$ cat config.mk
export PLATFORM = asap7
export DESIGN_NAME = fetch_stage
export DESIGN_NICKNAME = d
export VERILOG_FILES = /design/src/rtl/fetch_stage.sv
export SDC_FILE = /design/constraint.sdc
export NUM_CORES = 1
export LEC_CHECK = 0
export BUFFER_PORTS_ARGS = -buffer_cell BUFx2_ASAP7_75t_R
export CORE_MARGIN = 1
export CORE_UTILIZATION = 55
export CORNER = BC
export CTS_CLUSTER_SIZE = 40
export DETAILED_ROUTE_END_ITERATION = 12
export PLACE_DENSITY = 0.82
export REMOVE_ABC_BUFFERS = 1
export SLEW_MARGIN = 15
export SYNTH_ARGS = -nofsm -noshare
export SYNTH_HDL_FRONTEND = slang
export SYNTH_SLANG_ARGS = --single-unit
export TNS_END_PERCENT = 50
$ cat constraint.sdc
# times in ps, capacitances in fF
create_clock -name clk -period 240 [get_ports clk]
set_input_delay 12 -clock clk [delete_from_list [all_inputs] [get_ports clk]]
set_output_delay 12 -clock clk [all_outputs]
set_load 0.5 [all_outputs]
$ cat src/rtl/fetch_stage.sv
// Instruction-fetch stage: owns the PC, addresses the async instruction
// memory and fills the IF/ID register with stall/redirect/fault handling.
module fetch_stage #(
    parameter logic [31:0] RESET_PC  = 32'h0000_0000,
    parameter int          ADDR_W    = 10,
    parameter logic [31:0] NOP_INSTR = 32'h0000_0013
) (
    input  logic              clk,
    input  logic              rst,
    input  logic              fetch_en,
    input  logic              stall,
    input  logic              redirect,
    input  logic [31:0]       redirect_pc,
    output logic [ADDR_W-1:0] imem_addr,
    input  logic [31:0]       imem_rd,
    output logic [31:0]       if_id_instr,
    output logic [31:0]       if_id_pc,
    output logic [31:0]       if_id_pc4,
    output logic              if_id_valid,
    output logic              fault,
    output logic [31:0]       fault_pc
);

    typedef enum logic [1:0] {
        IDLE = 2'd0,
        RUN  = 2'd1,
        HALT = 2'd2
    } state_t;

    localparam logic [32:0] LIMIT = 33'(1) << (ADDR_W + 2);

    state_t      state;
    logic [31:0] pc;
    logic        pc_ok;
    logic        bad_tgt;

    assign imem_addr = pc[ADDR_W+1:2];
    assign pc_ok     = {1'b0, pc} < LIMIT;
    assign bad_tgt   = (|redirect_pc[1:0]) || !({1'b0, redirect_pc} < LIMIT);

    always_ff @(posedge clk or negedge rst) begin
        if (!rst) begin
            state       <= IDLE;
            pc          <= RESET_PC;
            if_id_instr <= NOP_INSTR;
            if_id_pc    <= 32'd0;
            if_id_pc4   <= 32'd0;
            if_id_valid <= 1'b0;
            fault       <= 1'b0;
            fault_pc    <= 32'd0;
        end else begin
            case (state)
                IDLE: begin
                    if_id_instr <= NOP_INSTR;
                    if_id_valid <= 1'b0;
                    if (redirect) begin
                        if (bad_tgt) begin
                            state <= HALT;
                            if (!fault) begin
                                fault    <= 1'b1;
                                fault_pc <= redirect_pc;
                            end
                        end else begin
                            pc <= redirect_pc;
                        end
                    end else if (fetch_en) begin
                        state <= RUN;
                    end
                end
                RUN: begin
                    if (redirect) begin
                        if_id_instr <= NOP_INSTR;
                        if_id_valid <= 1'b0;
                        if (bad_tgt) begin
                            state <= HALT;
                            if (!fault) begin
                                fault    <= 1'b1;
                                fault_pc <= redirect_pc;
                            end
                        end else begin
                            pc <= redirect_pc;
                        end
                    end else if (stall) begin
                        pc <= pc;
                    end else if (!fetch_en) begin
                        if_id_instr <= NOP_INSTR;
                        if_id_valid <= 1'b0;
                        state       <= IDLE;
                    end else if (!pc_ok) begin
                        // running off the end of memory is a fault, not a wrap
                        if_id_instr <= NOP_INSTR;
                        if_id_valid <= 1'b0;
                        state       <= HALT;
                        if (!fault) begin
                            fault    <= 1'b1;
                            fault_pc <= pc;
                        end
                    end else begin
                        if_id_instr <= imem_rd;
                        if_id_pc    <= pc;
                        if_id_pc4   <= pc + 32'd4;
                        if_id_valid <= 1'b1;
                        pc          <= pc + 32'd4;
                    end
                end
                HALT: begin
                    if_id_instr <= NOP_INSTR;
                    if_id_valid <= 1'b0;
                    if (redirect && !bad_tgt) begin
                        pc    <= redirect_pc;
                        state <= RUN;
                    end
                end
                default: begin
                    state <= IDLE;
                end
            endcase
        end
    end

endmodule

$ cat asap7_excerpts/config.mk
# Some lines of asap7/config.mk
# A value set with ?= is a default, which the design's own settings replace.
export DONT_USE_CELLS          = *x1p*_ASAP7* *xp*_ASAP7*
export DONT_USE_CELLS          += SDF* ICG*
export IO_PLACER_H             ?= M4
export IO_PLACER_V             ?= M5
export MIN_ROUTING_LAYER       ?= M2
export MIN_CLK_ROUTING_LAYER   ?= M4
export MAX_ROUTING_LAYER       ?= M7
$ cat asap7_excerpts/tech.lef
# Some lines of asap7/lef/asap7_tech_1x_201209.lef
LAYER M1
  TYPE ROUTING ;
  DIRECTION VERTICAL ;
  PITCH 0.036 ;
  WIDTH 0.018 ;
END M1
LAYER M2
  TYPE ROUTING ;
  DIRECTION HORIZONTAL ;
  WIDTH 0.018 ;
  PITCH 0.045 0.036 ;
END M2
LAYER M3
  TYPE ROUTING ;
  DIRECTION VERTICAL ;
  PITCH 0.036 ;
  WIDTH 0.018 ;
END M3
LAYER M4
  TYPE ROUTING ;
  DIRECTION HORIZONTAL ;
  PITCH 0.048 ;
  WIDTH 0.024 ;
END M4
LAYER M5
  TYPE ROUTING ;
  DIRECTION VERTICAL ;
  PITCH 0.048 ;
  WIDTH 0.024 ;
END M5
LAYER M6
  TYPE ROUTING ;
  DIRECTION HORIZONTAL ;
  PITCH 0.064 ;
  WIDTH 0.032 ;
END M6
LAYER M7
  TYPE ROUTING ;
  DIRECTION VERTICAL ;
  PITCH 0.064 ;
  WIDTH 0.032 ;
  TYPE ROUTING ;
  DIRECTION VERTICAL ;
END M7
# Some lines of asap7/lef/asap7sc7p5t_28_R_1x_220121a.lef
SITE asap7sc7p5t
  CLASS CORE ;
  SIZE 0.054 BY 0.270 ;
END asap7sc7p5t
$ cat asap7_excerpts/setRC.tcl
# Some lines of asap7/setRC.tcl
# Resistance in kohm and capacitance in fF, per um of wire. Final timing uses extracted values instead.
set_layer_rc -layer M2 -resistance 4.62311E-02 -capacitance 1.84542E-01
set_layer_rc -layer M3 -resistance 3.63251E-02 -capacitance 1.53955E-01
set_layer_rc -layer M4 -resistance 2.03083E-02 -capacitance 1.89434E-01
set_layer_rc -layer M5 -resistance 1.93005E-02 -capacitance 1.71593E-01
set_layer_rc -layer M6 -resistance 1.18619E-02 -capacitance 1.76146E-01
set_layer_rc -layer M7 -resistance 1.25311E-02 -capacitance 1.47030E-01
set_wire_rc -signal -resistance 3.23151E-02 -capacitance 1.73323E-01
set_wire_rc -clock -resistance 5.13971E-02 -capacitance 1.44549E-01
$ cat asap7_excerpts/cells.lib
/* Excerpt of the cell library that the flow read, with its values unchanged. Cells: for some kinds
   of gate, the type with the most instances after synthesis of the first run. It also covers part
   of the worst setup path after layout of the first run. Delay tables are given for some arcs of
   that path. Of an arc's conditions, only those that set its delay on the path are kept. Units and
   nominal conditions, the same in each file, are given once. Everything else is left out. */
/* asap7/lib/NLDM/asap7sc7p5t_AO_RVT_FF_nldm_211120.lib.gz */
library (asap7sc7p5t_AO_RVT_FF_nldm_211120) {
  delay_model : table_lookup;
  capacitive_load_unit (1,ff);
  leakage_power_unit : "1pW";
  time_unit : "1ps";
  voltage_unit : "1V";
  nom_temperature : 0;
  nom_voltage : 0.77;
  operating_conditions (PVT_0P77V_0C) {
    process : 1;
    temperature : 0;
    voltage : 0.77;
  }
  lu_table_template (delay_template_7x7_x1) {
    variable_1 : input_net_transition;
    variable_2 : total_output_net_capacitance;
  }
  cell (AO32x1_ASAP7_75t_R) {
    area : 0.11664;
    leakage_power () {
      value : 81.0493;
    }
    pin (Y) {
      direction : output;
      function : "(A1 * A2 * A3) + (B1 * B2)";
      max_capacitance : 46.08;
    }
    pin (A1) {
      direction : input;
      capacitance : 0.555933;
      rise_capacitance : 0.551033;
      fall_capacitance : 0.555933;
    }
    pin (A2) {
      direction : input;
      capacitance : 0.469737;
      rise_capacitance : 0.469737;
      fall_capacitance : 0.466388;
    }
    pin (A3) {
      direction : input;
      capacitance : 0.517448;
      rise_capacitance : 0.517448;
      fall_capacitance : 0.513832;
    }
    pin (B1) {
      direction : input;
      capacitance : 0.485909;
      rise_capacitance : 0.485159;
      fall_capacitance : 0.485909;
    }
    pin (B2) {
      direction : input;
      capacitance : 0.443089;
      rise_capacitance : 0.443089;
      fall_capacitance : 0.437955;
    }
  }
  cell (AO32x2_ASAP7_75t_R) {
    area : 0.13122;
    pin (Y) {
      direction : output;
      function : "(A1 * A2 * A3) + (B1 * B2)";
      max_capacitance : 92.16;
      timing () {
        related_pin : "B1";
        timing_sense : positive_unate;
        timing_type : combinational;
        when : "(A1 * A2 * !A3 * B2)";
        cell_rise (delay_template_7x7_x1) {
          index_1 ("5, 10, 20, 40, 80, 160, 320");
          index_2 ("1.44, 2.88, 5.76, 11.52, 23.04, 46.08, 92.16");
          values ( \
            "20.9609, 24.0668, 29.1333, 37.7408, 53.4885, 84.0006, 144.688", \
            "22.4405, 25.5606, 30.5724, 39.2864, 54.9541, 85.5202, 146.243", \
            "25.3464, 28.4376, 33.4839, 42.0992, 57.8535, 88.376, 149.074", \
            "30.4069, 33.5523, 38.6468, 47.3031, 63.0406, 93.5743, 154.261", \
            "37.3266, 40.5936, 45.8214, 54.5964, 70.5234, 101.091, 161.728", \
            "46.2582, 49.7705, 55.274, 64.2043, 80.173, 110.89, 171.794", \
            "57.2332, 61.213, 67.2221, 76.6478, 92.905, 123.48, 184.184" \
          );
        }
      }
    }
    pin (A1) {
      direction : input;
      capacitance : 0.561922;
      rise_capacitance : 0.557314;
      fall_capacitance : 0.561922;
    }
    pin (A2) {
      direction : input;
      capacitance : 0.469544;
      rise_capacitance : 0.469544;
      fall_capacitance : 0.466521;
    }
    pin (A3) {
      direction : input;
      capacitance : 0.517215;
      rise_capacitance : 0.517215;
      fall_capacitance : 0.513595;
    }
    pin (B1) {
      direction : input;
      capacitance : 0.487359;
      rise_capacitance : 0.487359;
      fall_capacitance : 0.487201;
    }
    pin (B2) {
      direction : input;
      capacitance : 0.443631;
      rise_capacitance : 0.443631;
      fall_capacitance : 0.438858;
    }
  }
}
/* asap7/lib/NLDM/asap7sc7p5t_INVBUF_RVT_FF_nldm_220122.lib.gz */
library (asap7sc7p5t_INVBUF_RVT_FF_nldm_211120) {
  cell (INVx1_ASAP7_75t_R) {
    area : 0.04374;
    leakage_power () {
      value : 32.6162;
    }
    pin (Y) {
      direction : output;
      function : "!A";
      max_capacitance : 46.08;
    }
    pin (A) {
      direction : input;
      capacitance : 0.683716;
      rise_capacitance : 0.683678;
      fall_capacitance : 0.683716;
    }
  }
}
/* asap7/lib/NLDM/asap7sc7p5t_SIMPLE_RVT_FF_nldm_211120.lib.gz */
library (asap7sc7p5t_SIMPLE_RVT_FF_nldm_250407) {
  lu_table_template (delay_template_7x7) {
    variable_1 : input_net_transition;
    variable_2 : total_output_net_capacitance;
  }
  cell (AND2x2_ASAP7_75t_R) {
    area : 0.08748;
    cell_leakage_power : 91.3895;
    leakage_power () {
      value : 91.3895;
    }
    pin (Y) {
      direction : output;
      function : "(A * B)";
      max_capacitance : 92.16;
    }
    pin (A) {
      direction : input;
      capacitance : 0.565527;
      rise_capacitance : 0.565527;
      fall_capacitance : 0.554236;
    }
    pin (B) {
      direction : input;
      capacitance : 0.577011;
      rise_capacitance : 0.576139;
      fall_capacitance : 0.577011;
    }
  }
  cell (AND5x2_ASAP7_75t_R) {
    area : 0.2916;
    pin (Y) {
      direction : output;
      function : "(A * B * C * D * E)";
      max_capacitance : 368.64;
      timing () {
        related_pin : "E";
        timing_sense : positive_unate;
        timing_type : combinational;
        cell_rise (delay_template_7x7) {
          index_1 ("5, 10, 20, 40, 80, 160, 320");
          index_2 ("5.76, 11.52, 23.04, 46.08, 92.16, 184.32, 368.64");
          values ( \
            "35.9003, 44.987, 61.1572, 91.8857, 152.695, 274.155, 516.956", \
            "36.7176, 45.8078, 61.9676, 92.703, 153.517, 274.996, 517.848", \
            "37.9501, 47.04, 63.2101, 93.9456, 154.758, 276.242, 519.095", \
            "39.7124, 48.8193, 65.0136, 95.7728, 156.586, 278.061, 520.869", \
            "41.7991, 51.0256, 67.3478, 98.1788, 159.009, 280.44, 523.337", \
            "43.8943, 53.3024, 69.7457, 100.691, 161.687, 283.104, 525.983", \
            "44.7968, 54.7121, 71.6465, 102.9, 163.937, 285.655, 528.368" \
          );
        }
      }
    }
    pin (A) {
      direction : input;
      capacitance : 1.08663;
      rise_capacitance : 1.08328;
      fall_capacitance : 1.08663;
    }
    pin (B) {
      direction : input;
      capacitance : 1.0386;
      rise_capacitance : 1.0386;
      fall_capacitance : 1.00759;
    }
    pin (C) {
      direction : input;
      capacitance : 1.07039;
      rise_capacitance : 1.07039;
      fall_capacitance : 1.03911;
    }
    pin (D) {
      direction : input;
      capacitance : 1.03709;
      rise_capacitance : 1.03709;
      fall_capacitance : 1.00225;
    }
    pin (E) {
      direction : input;
      capacitance : 1.02537;
      rise_capacitance : 1.02537;
      fall_capacitance : 0.990492;
    }
  }
}
/* asap7/lib/NLDM/asap7sc7p5t_SEQ_RVT_FF_nldm_220123.lib */
library (asap7sc7p5t_SEQ_RVT_FF_nldm_220123) {
  cell (DFFASRHQNx1_ASAP7_75t_R) {
    area : 0.37908;
    leakage_power () {
      value : 190.671;
    }
    pin (QN) {
      direction : output;
      function : "IQN";
      max_capacitance : 46.08;
    }
    pin (CLK) {
      direction : input;
      capacitance : 0.503152;
      rise_capacitance : 0.503152;
      fall_capacitance : 0.502958;
    }
    pin (D) {
      direction : input;
      capacitance : 0.623429;
      rise_capacitance : 0.623429;
      fall_capacitance : 0.620511;
    }
    pin (RESETN) {
      direction : input;
      capacitance : 0.802909;
      rise_capacitance : 0.802909;
      fall_capacitance : 0.800303;
    }
    pin (SETN) {
      direction : input;
      capacitance : 1.16446;
      rise_capacitance : 1.16211;
      fall_capacitance : 1.16446;
    }
    ff (IQN,IQNN) {
      clear : "!SETN";
      clocked_on : "CLK";
      next_state : "!D";
      preset : "!RESETN";
    }
  }
}
---- After elaboration in Yosys (flattened, before gate mapping) ----
Cells that the tools add are included.
storage, ports and cells
  ROM bits ................................ 0
  memories ................................ 0
  memory bits (writable) .................. 0
  flip-flop bits (word level) ............. 164
  bits in latches ......................... 0
cells by class
  muxes and demuxes ....................... 43
  shift operators ......................... 0
  add/sub/neg operators ................... 1
  divide/modulo/power cells ............... 0
  bitwise operators ....................... 2
  equality and inequality tests ........... 11
  $lt $le $gt $ge ......................... 2
  reduce and logical (&&, ||, !) cells .... 16
  multipliers ............................. 0
operator list
  operator                 number
  $mux W32                 19
  $pmux W32 S2             2
  $pmux W32 S3             1
  $lt A32 B13 Y1 const B   2
  $add A32 B3 Y32 const B  1
  $ne A3 B3 Y1 const B     6
  $mux W2                  8
  $reduce_and A6 Y1        2
  $mux W1                  10
  $reduce_and A5 Y1        2
  $pmux W2 S3              1
  $ne A2 B2 Y1 const B     2
  $ne A4 B4 Y1 const B     1
  $pmux W1 S2              2
  $reduce_and A4 Y1        1
  $reduce_bool A2 Y1       2
  $reduce_or A2 Y1         2
  $reduce_bool A3 Y1       1
  $eq A2 B1 Y1 const B     1
  $eq A2 B2 Y1 const B     1
  $logic_not A1 Y1         2
  $logic_not A2 Y1         1
  $not A1 Y1               2
  $reduce_and A2 Y1        1
  other kinds (2)          2

---- Depth between registers and ports, before layout ----
Gate-level depths: netlist of the first run.
  depth in word-level cells ............... 7
  depth in mapped cells ................... 9

---- Worst setup path after synthesis of the first run ----
Ideal clock, no wire load.
  path kind ............................... register to register
  start ................................... register pc[17]
  end ..................................... register if_id_instr[10]
  slack ................................... 21.2 ps
  arrival ................................. 203.9 ps
  required time ........................... 225.2 ps
  period minus slack after synthesis ...... 218.8 ps
  setup time .............................. 14.8 ps
  path buffers ............................ 3
  stages on the path, launching flop included .. 9
  cells stage by stage .................... DFFASRHQNx1 > AND4x1 > AND5x2 > AND4x1 > BUFx6f > AND2x4 > BUFx12f > BUFx12f > AO32x2
on the way
  longest elaborated chain between the ends .. 6
RTL lines
  item                    RTL line  RTL
  from (decl)             33        logic [31:0] pc;
  from (signal assigned)  64        pc <= redirect_pc;
  from (signal assigned)  81        pc <= redirect_pc;
  from (signal assigned)  84        pc <= pc;
  $lt A32 B13 Y1          38        assign pc_ok = {1'b0, pc} < LIMIT;
  $mux W32                89        end else if (!pc_ok) begin
  $mux W32                85        end else if (!fetch_en) begin
  $mux W32                83        end else if (stall) begin
  $mux W32                71        if (redirect) begin
  $pmux W32 S2            52        case (state)
  to (signal assigned)    99        if_id_instr <= imem_rd;
  to (decl)               16        output logic [31:0] if_id_instr,
No other way between the ends. The select of a mux whose other input is x is not followed.
A chain may end at the register's enable or synchronous reset.

---- Worst setup path after layout of the first run ----
  start ................................... register pc[15]
  end ..................................... register if_id_instr[13]
The elaborated chain is that of the path after synthesis.

---- Cells and area after synthesis of the first run, for the excerpt's cell types ----
instances and area
  library cell      number  total area (µm²)
  DFFASRHQNx1       162     61.411
  INVx1             159     6.955
  AND2x2            57      4.986
  AO32x1            56      6.532
  AO32x2            10      1.312
  AND5x2            1       0.292
  other types (33)  290     32.761
  total             735     114.249

---- Worst setup path after layout of the first run, arc by arc ----
Loads are pin plus wire capacitance. Wire resistance can move a delay away from a plain table lookup.
launch
  path kind ............................... register to register
  launch clock arrival .................... 62.8 ps
arcs
  library cell  timing arc  edges       input wire delay (ps)  slew at the input (ps)  fanout  output load (fF)  arc delay (ps)  arrival at the output (ps)
  DFFASRHQNx1   CLK->QN     rise->rise  0.0                    14.5                    2       1.53              43.6            106.4
  AND4x1        B->Y        rise->rise  0.1                    19.0                    2       2.08              27.9            134.4
  AND5x2        E->Y        rise->rise  0.3                    18.8                    2       2.06              31.9            166.6
  AND4x2        D->Y        rise->rise  0.1                    14.2                    5       7.03              37.2            203.9
  AND2x6        B->Y        rise->rise  1.7                    30.8                    29      19.84             29.6            235.2
  AO32x2        B1->Y       rise->rise  4.8                    31.8                    1       1.27              27.9            267.9
  BUFx2         A->Y        rise->rise  0.2                    10.9                    1       1.11              14.1            282.1
end of the path
  arrival ................................. 282.3 ps
  required time ........................... 288.7 ps
  slack ................................... 6.4 ps

==> results by stage, run 1 <==
Run status:
- The run finished with clean final reports.

Cells and area:
- The final net count is 1,377.
- The post-route non-filler standard cell count is between 1,000 and 1,500.
- The multi-input combinational cell area is 40.6 um^2.
- Summing all flip-flop and latch instances after layout gives 61.4 um^2.
- In the final layout, the share of cells above drive strength 1 is between 40% and 50%.
- Counting the fill cells in the layout gives 852.
- The utilization after layout is 78.1%.
- The antenna cell count is 0.
- The layout overhead on the synthesized area is 40.4%.
- The finished cells cover 160 um^2.

Place:
- Input and output buffers added on the ports amount to 208.
- At the placement stage, the worst setup path has a slack of 12.9 ps.
- Summed over all nets, the half-perimeter wirelength after detailed placement is about 1.9 mm.
- Summing all placed instances gives a cell area of about 140 um^2.
- The weighted congestion at the end of routability-driven global placement is between 0.5 and 0.6.
- Including well taps, the total number of placed cells is between 1,000 and 1,500.

Timing:
- Setup repair after global routing left no endpoint under its margin.
- In the final timing run, aggregate negative setup slack is 0 ps.
- In this run the tightest slew margin relative to its limit is 49.0%.
- The setup slack after layout is 6.41 ps.
- The final worst hold slack is 1.26 ps.
- In the finished design, the share of the clock period the worst path needs comes to 97.3%.
- The pin slew with the least headroom to its limit is 163 ps.
- The maximum achievable frequency is 4.28 GHz.
- The worst path in the final design needs a cycle of between 200 and 250 ps, including I/O delays and setup.
- The post-route clock skew is 4.41 ps.
- The final setup violation count is 0.
- The max-slew violation count is 0.
- The final hold violation count came to 0.

Clock tree:
- The clock tree from TritonCTS is built.
- The number of levels the H-tree was split into is 4.
- The tree built by TritonCTS fans out to 162 sinks.
- Clock latency on the worst-skew pair, taken at its later pin, is about 63 ps.
- The clock-pin transition on the worst setup and hold timing paths is 14 ps.
- The number of buffers created by CTS is 17.
- The master cell of the clock root buffer is BUFx4_ASAP7_75t_R.
- The longest clock path from root to sink contains 2 buffers.

Floorplan:
- The initial core utilization is 55.6%.
- Pin placement for this block handled between 200 and 250 I/O pins.
- The floorplan step defined a die boundary enclosing about 270 um^2.
- From left edge to right edge, the die measures between 15 and 20 um.
- The placement row count is 53.
- In this run the vertical extent of the chip is 16.4 um.
- The core region is 206 um^2.

Power:
- The portion of total power attributed to sequential cells is 32.3%.
- Combinational logic is responsible for 43.9% of the overall power.
- The proportion of total power due to net switching is 36.4%.
- Dividing total power by cell area gives a power density of 23,800 nW/um^2.
- VDD sags by at most approximately 9000 uV.
- The internal power is 2.43 mW.
- Summed over all cells, the static leakage comes to 78.8 nW.
- The total power after layout is 3.81 mW.
- Summed over all nets, the switching power comes to 1.39 mW.
- The clock network fraction of design power is 23.8%.

Worst setup path:
- The buffers plus inverters on the worst setup path is 1.
- The critical path launch point type is a register.
- Data on the critical path arrives at its endpoint at 282 ps.
- The critical path goes through AND4x1, AND5x2, AND4x2, AND2x6, AO32x2, BUFx2.
- For this run, the slowest stage of the critical path takes around 44 ps.
- In this run the worst path has a maximum fanout of 29.
- Among all stages on the critical path, the largest delay is contributed by DFFASRHQNx1_ASAP7_75t_R.
- The cell family contributing the most delay on the critical path is simple AND/OR/NAND/NOR gates.
- The start-to-end type of the worst setup path is register to register.
- STA classifies the critical path endpoint as a register.
- STA puts the critical path data required time at between 200 and 300 ps.

Detailed routing:
- The number of search-and-repair iterations in the first detailed-routing pass is 4.
- The via count normalized by instance count is 6.81.
- The wire length on M3 is 1.61 mm.
- The detailed-routing wirelength on M2 is 891 um.
- The detail route stage leaves a number of antenna-violating nets equal to 0.
- The number of vias in the routed layout is between 9,000 and 10,000.
- The detailed router finished its first iteration with 290 violations.
- In the routed design, unresolved DRC markers number 0.
- The routed design has slightly above 3 mm of wire.
- The routed design uses 405 um of M4 wire.
- The post-detailed-route wirelength per cell is 2.15 um.

Yosys:
- The sequential area share after synthesis is 53.8%.
- For this run, the leading register cell type out of synthesis is DFFASRHQNx1_ASAP7_75t_R.
- After synthesis, the most frequently instantiated cells are DFFASRHQNx1_ASAP7_75t_R, INVx1_ASAP7_75t_R, AND2x2_ASAP7_75t_R.
- The unique cell type count in the Yosys netlist is 39.
- After technology mapping, the gate count stands at 735.
- Among all cell types in the netlist, the one instantiated most often is DFFASRHQNx1_ASAP7_75t_R.
- The largest total area in the synthesized netlist belongs to DFFASRHQNx1_ASAP7_75t_R.
- By area the synthesized netlist is led by DFFASRHQNx1_ASAP7_75t_R, INVx1_ASAP7_75t_R, AO32x1_ASAP7_75t_R.
- The number of warnings reported in the yosys synthesis log is 1.
- The area of the mapped netlist is 114 um^2.
- The register bit count reported by yosys is approximately 160.
- The share of the synthesized area in the top cell type is 53.8%.
- The average size of a mapped cell is approximately 0.16 um^2.
- For this run, asynchronously set or reset flops after synthesis account for 100%.

Run:
- The number of max-cap violations is 0.

GRT:
- The first global-routing pass estimated 4.67 mm of wire.
- The via count of the first global-routing pass was 9,194.
- The maximum number of pins on one net before global-route repair is 47.
- Summed over all layers, the global routing overflow is 0.
- For this run, the total global-route usage over all layers was measured as 13.7%.

Min path:
- In this run the worst hold path is classified as primary input to register.
-- layout by cell type, fill, tap and decap left out, types with 8 or more instances in the layout --
master / instances
AND3x1_ASAP7_75t_R: 19
AND2x2_ASAP7_75t_R: 57
INVx1_ASAP7_75t_R: 159
AO32x2_ASAP7_75t_R: 11
AO21x1_ASAP7_75t_R: 30
AO31x2_ASAP7_75t_R: 26
OR4x1_ASAP7_75t_R: 8
BUFx10_ASAP7_75t_R: 16
AND4x1_ASAP7_75t_R: 14
BUFx3_ASAP7_75t_R: 20
BUFx6f_ASAP7_75t_R: 11
AOI21x1_ASAP7_75t_R: 10
OA21x2_ASAP7_75t_R: 42
OR3x1_ASAP7_75t_R: 9
DFFASRHQNx1_ASAP7_75t_R: 162
BUFx2_ASAP7_75t_R: 425
TIEHIx1_ASAP7_75t_R: 162
AO32x1_ASAP7_75t_R: 55
NOR2x1_ASAP7_75t_R: 11
-- worst min-delay path, stage by stage --
cell and delay [ps]:
BUFx2_ASAP7_75t_R 11, INVx1_ASAP7_75t_R 6, OA31x2_ASAP7_75t_R 18, AND4x1_ASAP7_75t_R 23, AOI21x1_ASAP7_75t_R 6
-- cell families (layout without fill, tap and decap cells) --
logic type                after synthesis  after routing  share of synthesized area [%]
buffers and inverters                 225            649                           10.8
AOI/OAI and AO/OA                     198            199                           22.2
DFF                                   162            162                           53.8
and+or+nand+nor                       141            141                           12.0
xor gates and xnor gates                8              8                           1.12
other                                   1            162                         0.0383
-- sequential cells by signal, indices dropped and copies added, names as in the netlist --
signal,count
if_id_instr,32
if_id_pc,32
if_id_valid,1
fault,1
state,2
fault_pc,32
if_id_pc4,30
pc,32
-- power groups by stage --
stage	Combinational [mW]	Clock, mW	Sequential, mW
global placement	1.52	0	1.25
floorplan	1.00	0	1.27
CTS	1.64	0.909	1.23
finish	1.67	0.908	1.23
detailed placement	1.54	0	1.25
global route	1.73	0.938	1.24
-- repair_timing --
| action | CTS | global route |
|---|---|---|
| hold buffers | 211 | 7 |
| endpoints found under the setup margin | 0 | 52 |
| gates resized for setup | 0 | 4 |
| setup buffers | 0 | 0 |
| hold endpoints to repair | 126 | 7 |
-- cell type report --
type / count / share of cell area (%)
Clock buffer: 18 / 2.21
Timing Repair Buffer: 457 / 21.7
Tap cell: 106 / 1.93
Clock inverter: 14 / 1.80
Sequential cell: 162 / 38.3
Multi-Input combinational cell: 348 / 25.3
Inverter: 160 / 4.37
Tie cell: 162 / 4.42
-- final timing paths --
check	cells after the start	start	end	slack [ps]
max in group asynchronous	5	rst	if_id_instr[15]	165
worst min-delay path	5	redirect_pc[28]	fault_pc[28]	1
worst max register to register	6	pc[15]	if_id_instr[13]	6
worst max-delay path	6	pc[15]	if_id_instr[13]	6
min in group asynchronous	5	rst	if_id_instr[0]	3
worst min register to register	1	fault_pc[28]	fault_pc[28]	40
-- layer usage --
layer  GRT usage [%]  vias to the layer above  share of wire [%]
M7                 0                        -                  0
M4              3.54                      175                 13
M3              30.3                      951                 52
M6                 0                        0                  0
M5              4.24                        0                5.3
M1                 -                     3444                  -
M2              28.9                     5141                 29
No activity file was read; power rests on OpenSTA's default activity.
==> run 2, diff against run 1 <==
Settings changed: ABC_AREA set to 1, PLACE_DENSITY 0.82 to 0.81.
==> results by stage, run 2 <==
Run status:
- The run finished with clean final reports.

Yosys:
- The number of warnings reported in the yosys synthesis log is 1.
- The synthesized design contains around 160 register bits.
- The sequential area share after synthesis is 48.2%.
- Counting instances in the post-synthesis netlist gives the leading cell types as INVx1_ASAP7_75t_R, DFFASRHQNx1_ASAP7_75t_R, OAI21x1_ASAP7_75t_R.
- Among all flip-flop cells after synthesis, the most frequent one is DFFASRHQNx1_ASAP7_75t_R.
- The number of different library cells used by synthesis comes to 32.
- The dominant cell by count in the synthesized netlist is INVx1_ASAP7_75t_R.
- Ranked by total cell area, the synthesized netlist is headed by DFFASRHQNx1_ASAP7_75t_R, OAI21x1_ASAP7_75t_R, NAND2x1_ASAP7_75t_R.
- Summing every instance area after synthesis gives 128 um^2.
- Of all cell types, the one taking the most synthesized area is DFFASRHQNx1_ASAP7_75t_R.
- The post-synthesis async set-or-reset flop share is 100%.
- After synthesis, the largest area contributor takes up 48.2% of total cell area.
- Averaged over all synthesized cells, the footprint is 0.139 um^2.
- The synthesized instance count is approximately 920.

Clock tree:
- The clock tree from TritonCTS is built.
- The number of clock buffers added by TritonCTS is 17.
- The maximum buffer depth of the clock tree is 2.
- The clock-pin transition on the worst setup and hold timing paths is roughly 16 ps.
- The clock net in this run drives a total of 162 sinks.
- The master cell of the clock root buffer is BUFx4_ASAP7_75t_R.
- The H-tree was split into 4 levels.
- For the worst-skew pair, the clock arrives at the later sink with an insertion delay of 64 ps.

Worst setup path:
- Data arrives at the worst endpoint at 284 ps.
- STA puts the critical path data required time at between 200 and 300 ps.
- Traced cell by cell, the critical path runs through INVx2, AND3x4, BUFx4f, AND4x2, INVx2, BUFx12f, OAI21x1, BUFx2.
- On the worst path, the slowest cell contributes a delay of 47 ps.
- The start-to-end type of the worst setup path is register to register.
- The first element of the critical path is state[0].
- The origin of the critical flop-to-flop path is state[0].
- The critical path launch point type is a register.
- The slowest stage of the critical path belongs to the cell DFFASRHQNx1_ASAP7_75t_R.
- STA classifies the critical path endpoint as a register.
- Along the worst path, the maximum fanout reaches 27.
- The critical path's most frequent cell is INVx2_ASAP7_75t_R.

Power:
- The leakage power summed over all cells is 94.0 nW.
- The worst vdd rail ir drop is just over 10,000 uV.
- For this design the ratio of total power to cell area is ~22,000 nW/um^2.

Cells and area:
- In the layout the commonest cells are BUFx2_ASAP7_75t_R, INVx1_ASAP7_75t_R, DFFASRHQNx1_ASAP7_75t_R, TIEHIx1_ASAP7_75t_R, OAI21x1_ASAP7_75t_R.
- The repair_antennas step left the layout with diodes totalling 0.
- The finished cells cover 176 um^2.
- For this run, the post-layout net count is 1,588.
- The utilization after layout is between 70 and 80%.
- From synthesis to final layout, the design area changed by 38.2%.
- The commonest non-fill, non-tap cell in the layout is BUFx2_ASAP7_75t_R.
- The post-route non-filler standard cell count is ~1,600.
- The share of layout cells above drive strength 1 is 39.8%.

Timing:
- The shortest period the worst path allows is 236 ps.
- The final hold violation count was 0.
- Measured against its own limit, the worst slew margin works out to 50.6%.
- Setup violations remaining at the end of the flow were counted as 0.
- Across the routed clock network, the largest skew measured is 6.07 ps.
- The max-slew violation count was 0.
- The final setup TNS is 0 ps.
- The ratio of final minimum period to clock period is a little under 100%.
- The setup slack after layout is 4.10 ps.
- At the pin with the least slew margin, the transition time is 158 ps.
- The maximum achievable frequency is 4.24 GHz.

Floorplan:
- The core region is about 230 um^2.
- For this design the top-level I/O count stands at between 200 and 250.
- Once the floorplan was initialized, standard cells occupied 55.6% of the core.
- From left edge to right edge, the die measures 17.2 um.
- Row generation in the floorplan step produced 56 rows.
- The die area is 297 um^2.
- The die height is 17.2 um.

Place:
- The count of buffers from port buffering is 208.
- The post-place setup slack is between 10 and 15 ps.
- The half-perimeter wire length of the detailed placement result is about 2.0 mm.
- Once placement completed, the tool counted placed cells totaling 1,378.
- The weighted congestion at the end of routability-driven global placement is 0.562.
- The instance area after placement is approximately 150 um^2.

GRT:
- Summed over all layers, the global routing overflow is 0.
- The first global-routing pass estimated 4.87 mm of wire.
- The all-layer global routing usage is between 10% and 20%.
- The via count of the first global-routing pass is 9,663.
- Entering global routing, the biggest net connects 44 pins.

Min path:
- The launch point of the worst hold path is redirect_pc[31].
- The path class of the tightest hold or removal check is primary input to register.

Detailed routing:
- The number of search-and-repair iterations in the first detailed-routing pass is 4.
- After detailed routing, the total wire length is 3.06 mm.
- The post-detailed-route wirelength per cell is 1.86 um.
- The number of remaining DRC errors is 0.
- The first routing iteration left approximately 170 violations.
- The via count normalized by instance count is between 6 and 7.
- The number of vias in the routed layout is 10,100.
- The number of nets still failing antenna checks after routing is 0.

Run:
- Max-cap violations in this run came to 0.
-- run 2: cell count changes after synthesis, sizes merged, moves of 29 or more --
| cell | delta |
|---|---|
| AOI22 | +29 |
| INV | +62 |
| AND2 | -36 |
| NAND2 | +135 |
| OAI21 | +110 |
| NOR2 | +69 |
| AO32 | -64 |
-- run 2: final cells by class --
cell class | count | area [um^2]
timing repair buffer | 478 | 36.5
multi-input combinational | 476 | 51.2
clock inverter | 15 | 3.47
clock buffer | 17 | 3.37
tie | 162 | 7.09
sequential | 162 | 61.4
inverter | 222 | 9.84
tap | 112 | 3.27
fill | 1083 | 53.2
-- run 2: repair_timing --
| action | 4_1_cts | 5_1_grt |
|---|---|---|
| hold buffers | 229 | 1 |
| setup buffers | 0 | 4 |
| endpoints found under the setup margin | 0 | 29 |
| resized for setup | 0 | 6 |
| hold endpoints to repair | 125 | 4 |
-- run 2: final timing paths --
| check | end | slack [ps] | depth (start not counted) |
|---|---|---|---|
| hold reg to reg | if_id_pc[1] | 37 | 1 |
| max in group asynchronous | if_id_instr[0] | 128 | 6 |
| hold / removal | fault_pc[31] | 1 | 6 |
| min in group asynchronous | if_id_pc[30] | 10 | 6 |
| setup / recovery | if_id_instr[11] | 4 | 8 |
| setup reg to reg | if_id_instr[11] | 4 | 8 |
-- run 2: through the flow --
step           total power [mW]  hold WS [ps]
2_1_floorplan              2.35         -13.8
3_3_place_gp               2.85          24.9
3_5_place_dp               2.87          25.2
4_1_cts                    3.89        0.0938
5_1_grt                    4.06        0.0862
6_report                   3.93          1.00
-- run 2: report_power, final --
| group | switching [mW] | leakage (nW) | total (mW) | internal, mW |
|---|---|---|---|---|
| sequential | 0.182 | 17.3 | 1.29 | 1.11 |
| combinational | 0.966 | 72.1 | 1.72 | 0.750 |
| clock | 0.477 | 4.52 | 0.924 | 0.447 |
| total | 1.63 | 94.0 | 3.93 | 2.31 |
-- run 2: logic make-up (layout without fill, tap and decap cells) --
logic type,Yosys count,in the layout,synth area share [%]
AOI/OAI and AO/OA,194,194,18.2
and+or+nand+nor,275,275,21.1
xor gates and xnor gates,7,7,0.880
other,1,162,0.0343
DFF,162,162,48.2
buffers and inverters,277,732,11.6
-- run 2: worst max-delay path, delay by kind of cell (launching register included) --
kind | cells | cell delay (ps)
AOI/OAI and AO/OA | 1 | 14
buffers and inverters | 5 | 85
DFF | 1 | 47
and+or+nand+nor | 2 | 62
-- run 2: routing by layer --
metal / wire (um) / global-route usage, % / up-vias
M2: 1040 / 28.8 / 5453
M6: 0 / 0 / 0
M1: - / - / 3799
M7: 0 / 0 / -
M5: 79 / 2.65 / 0
M4: 376 / 3.49 / 100
M3: 1560 / 27.0 / 775
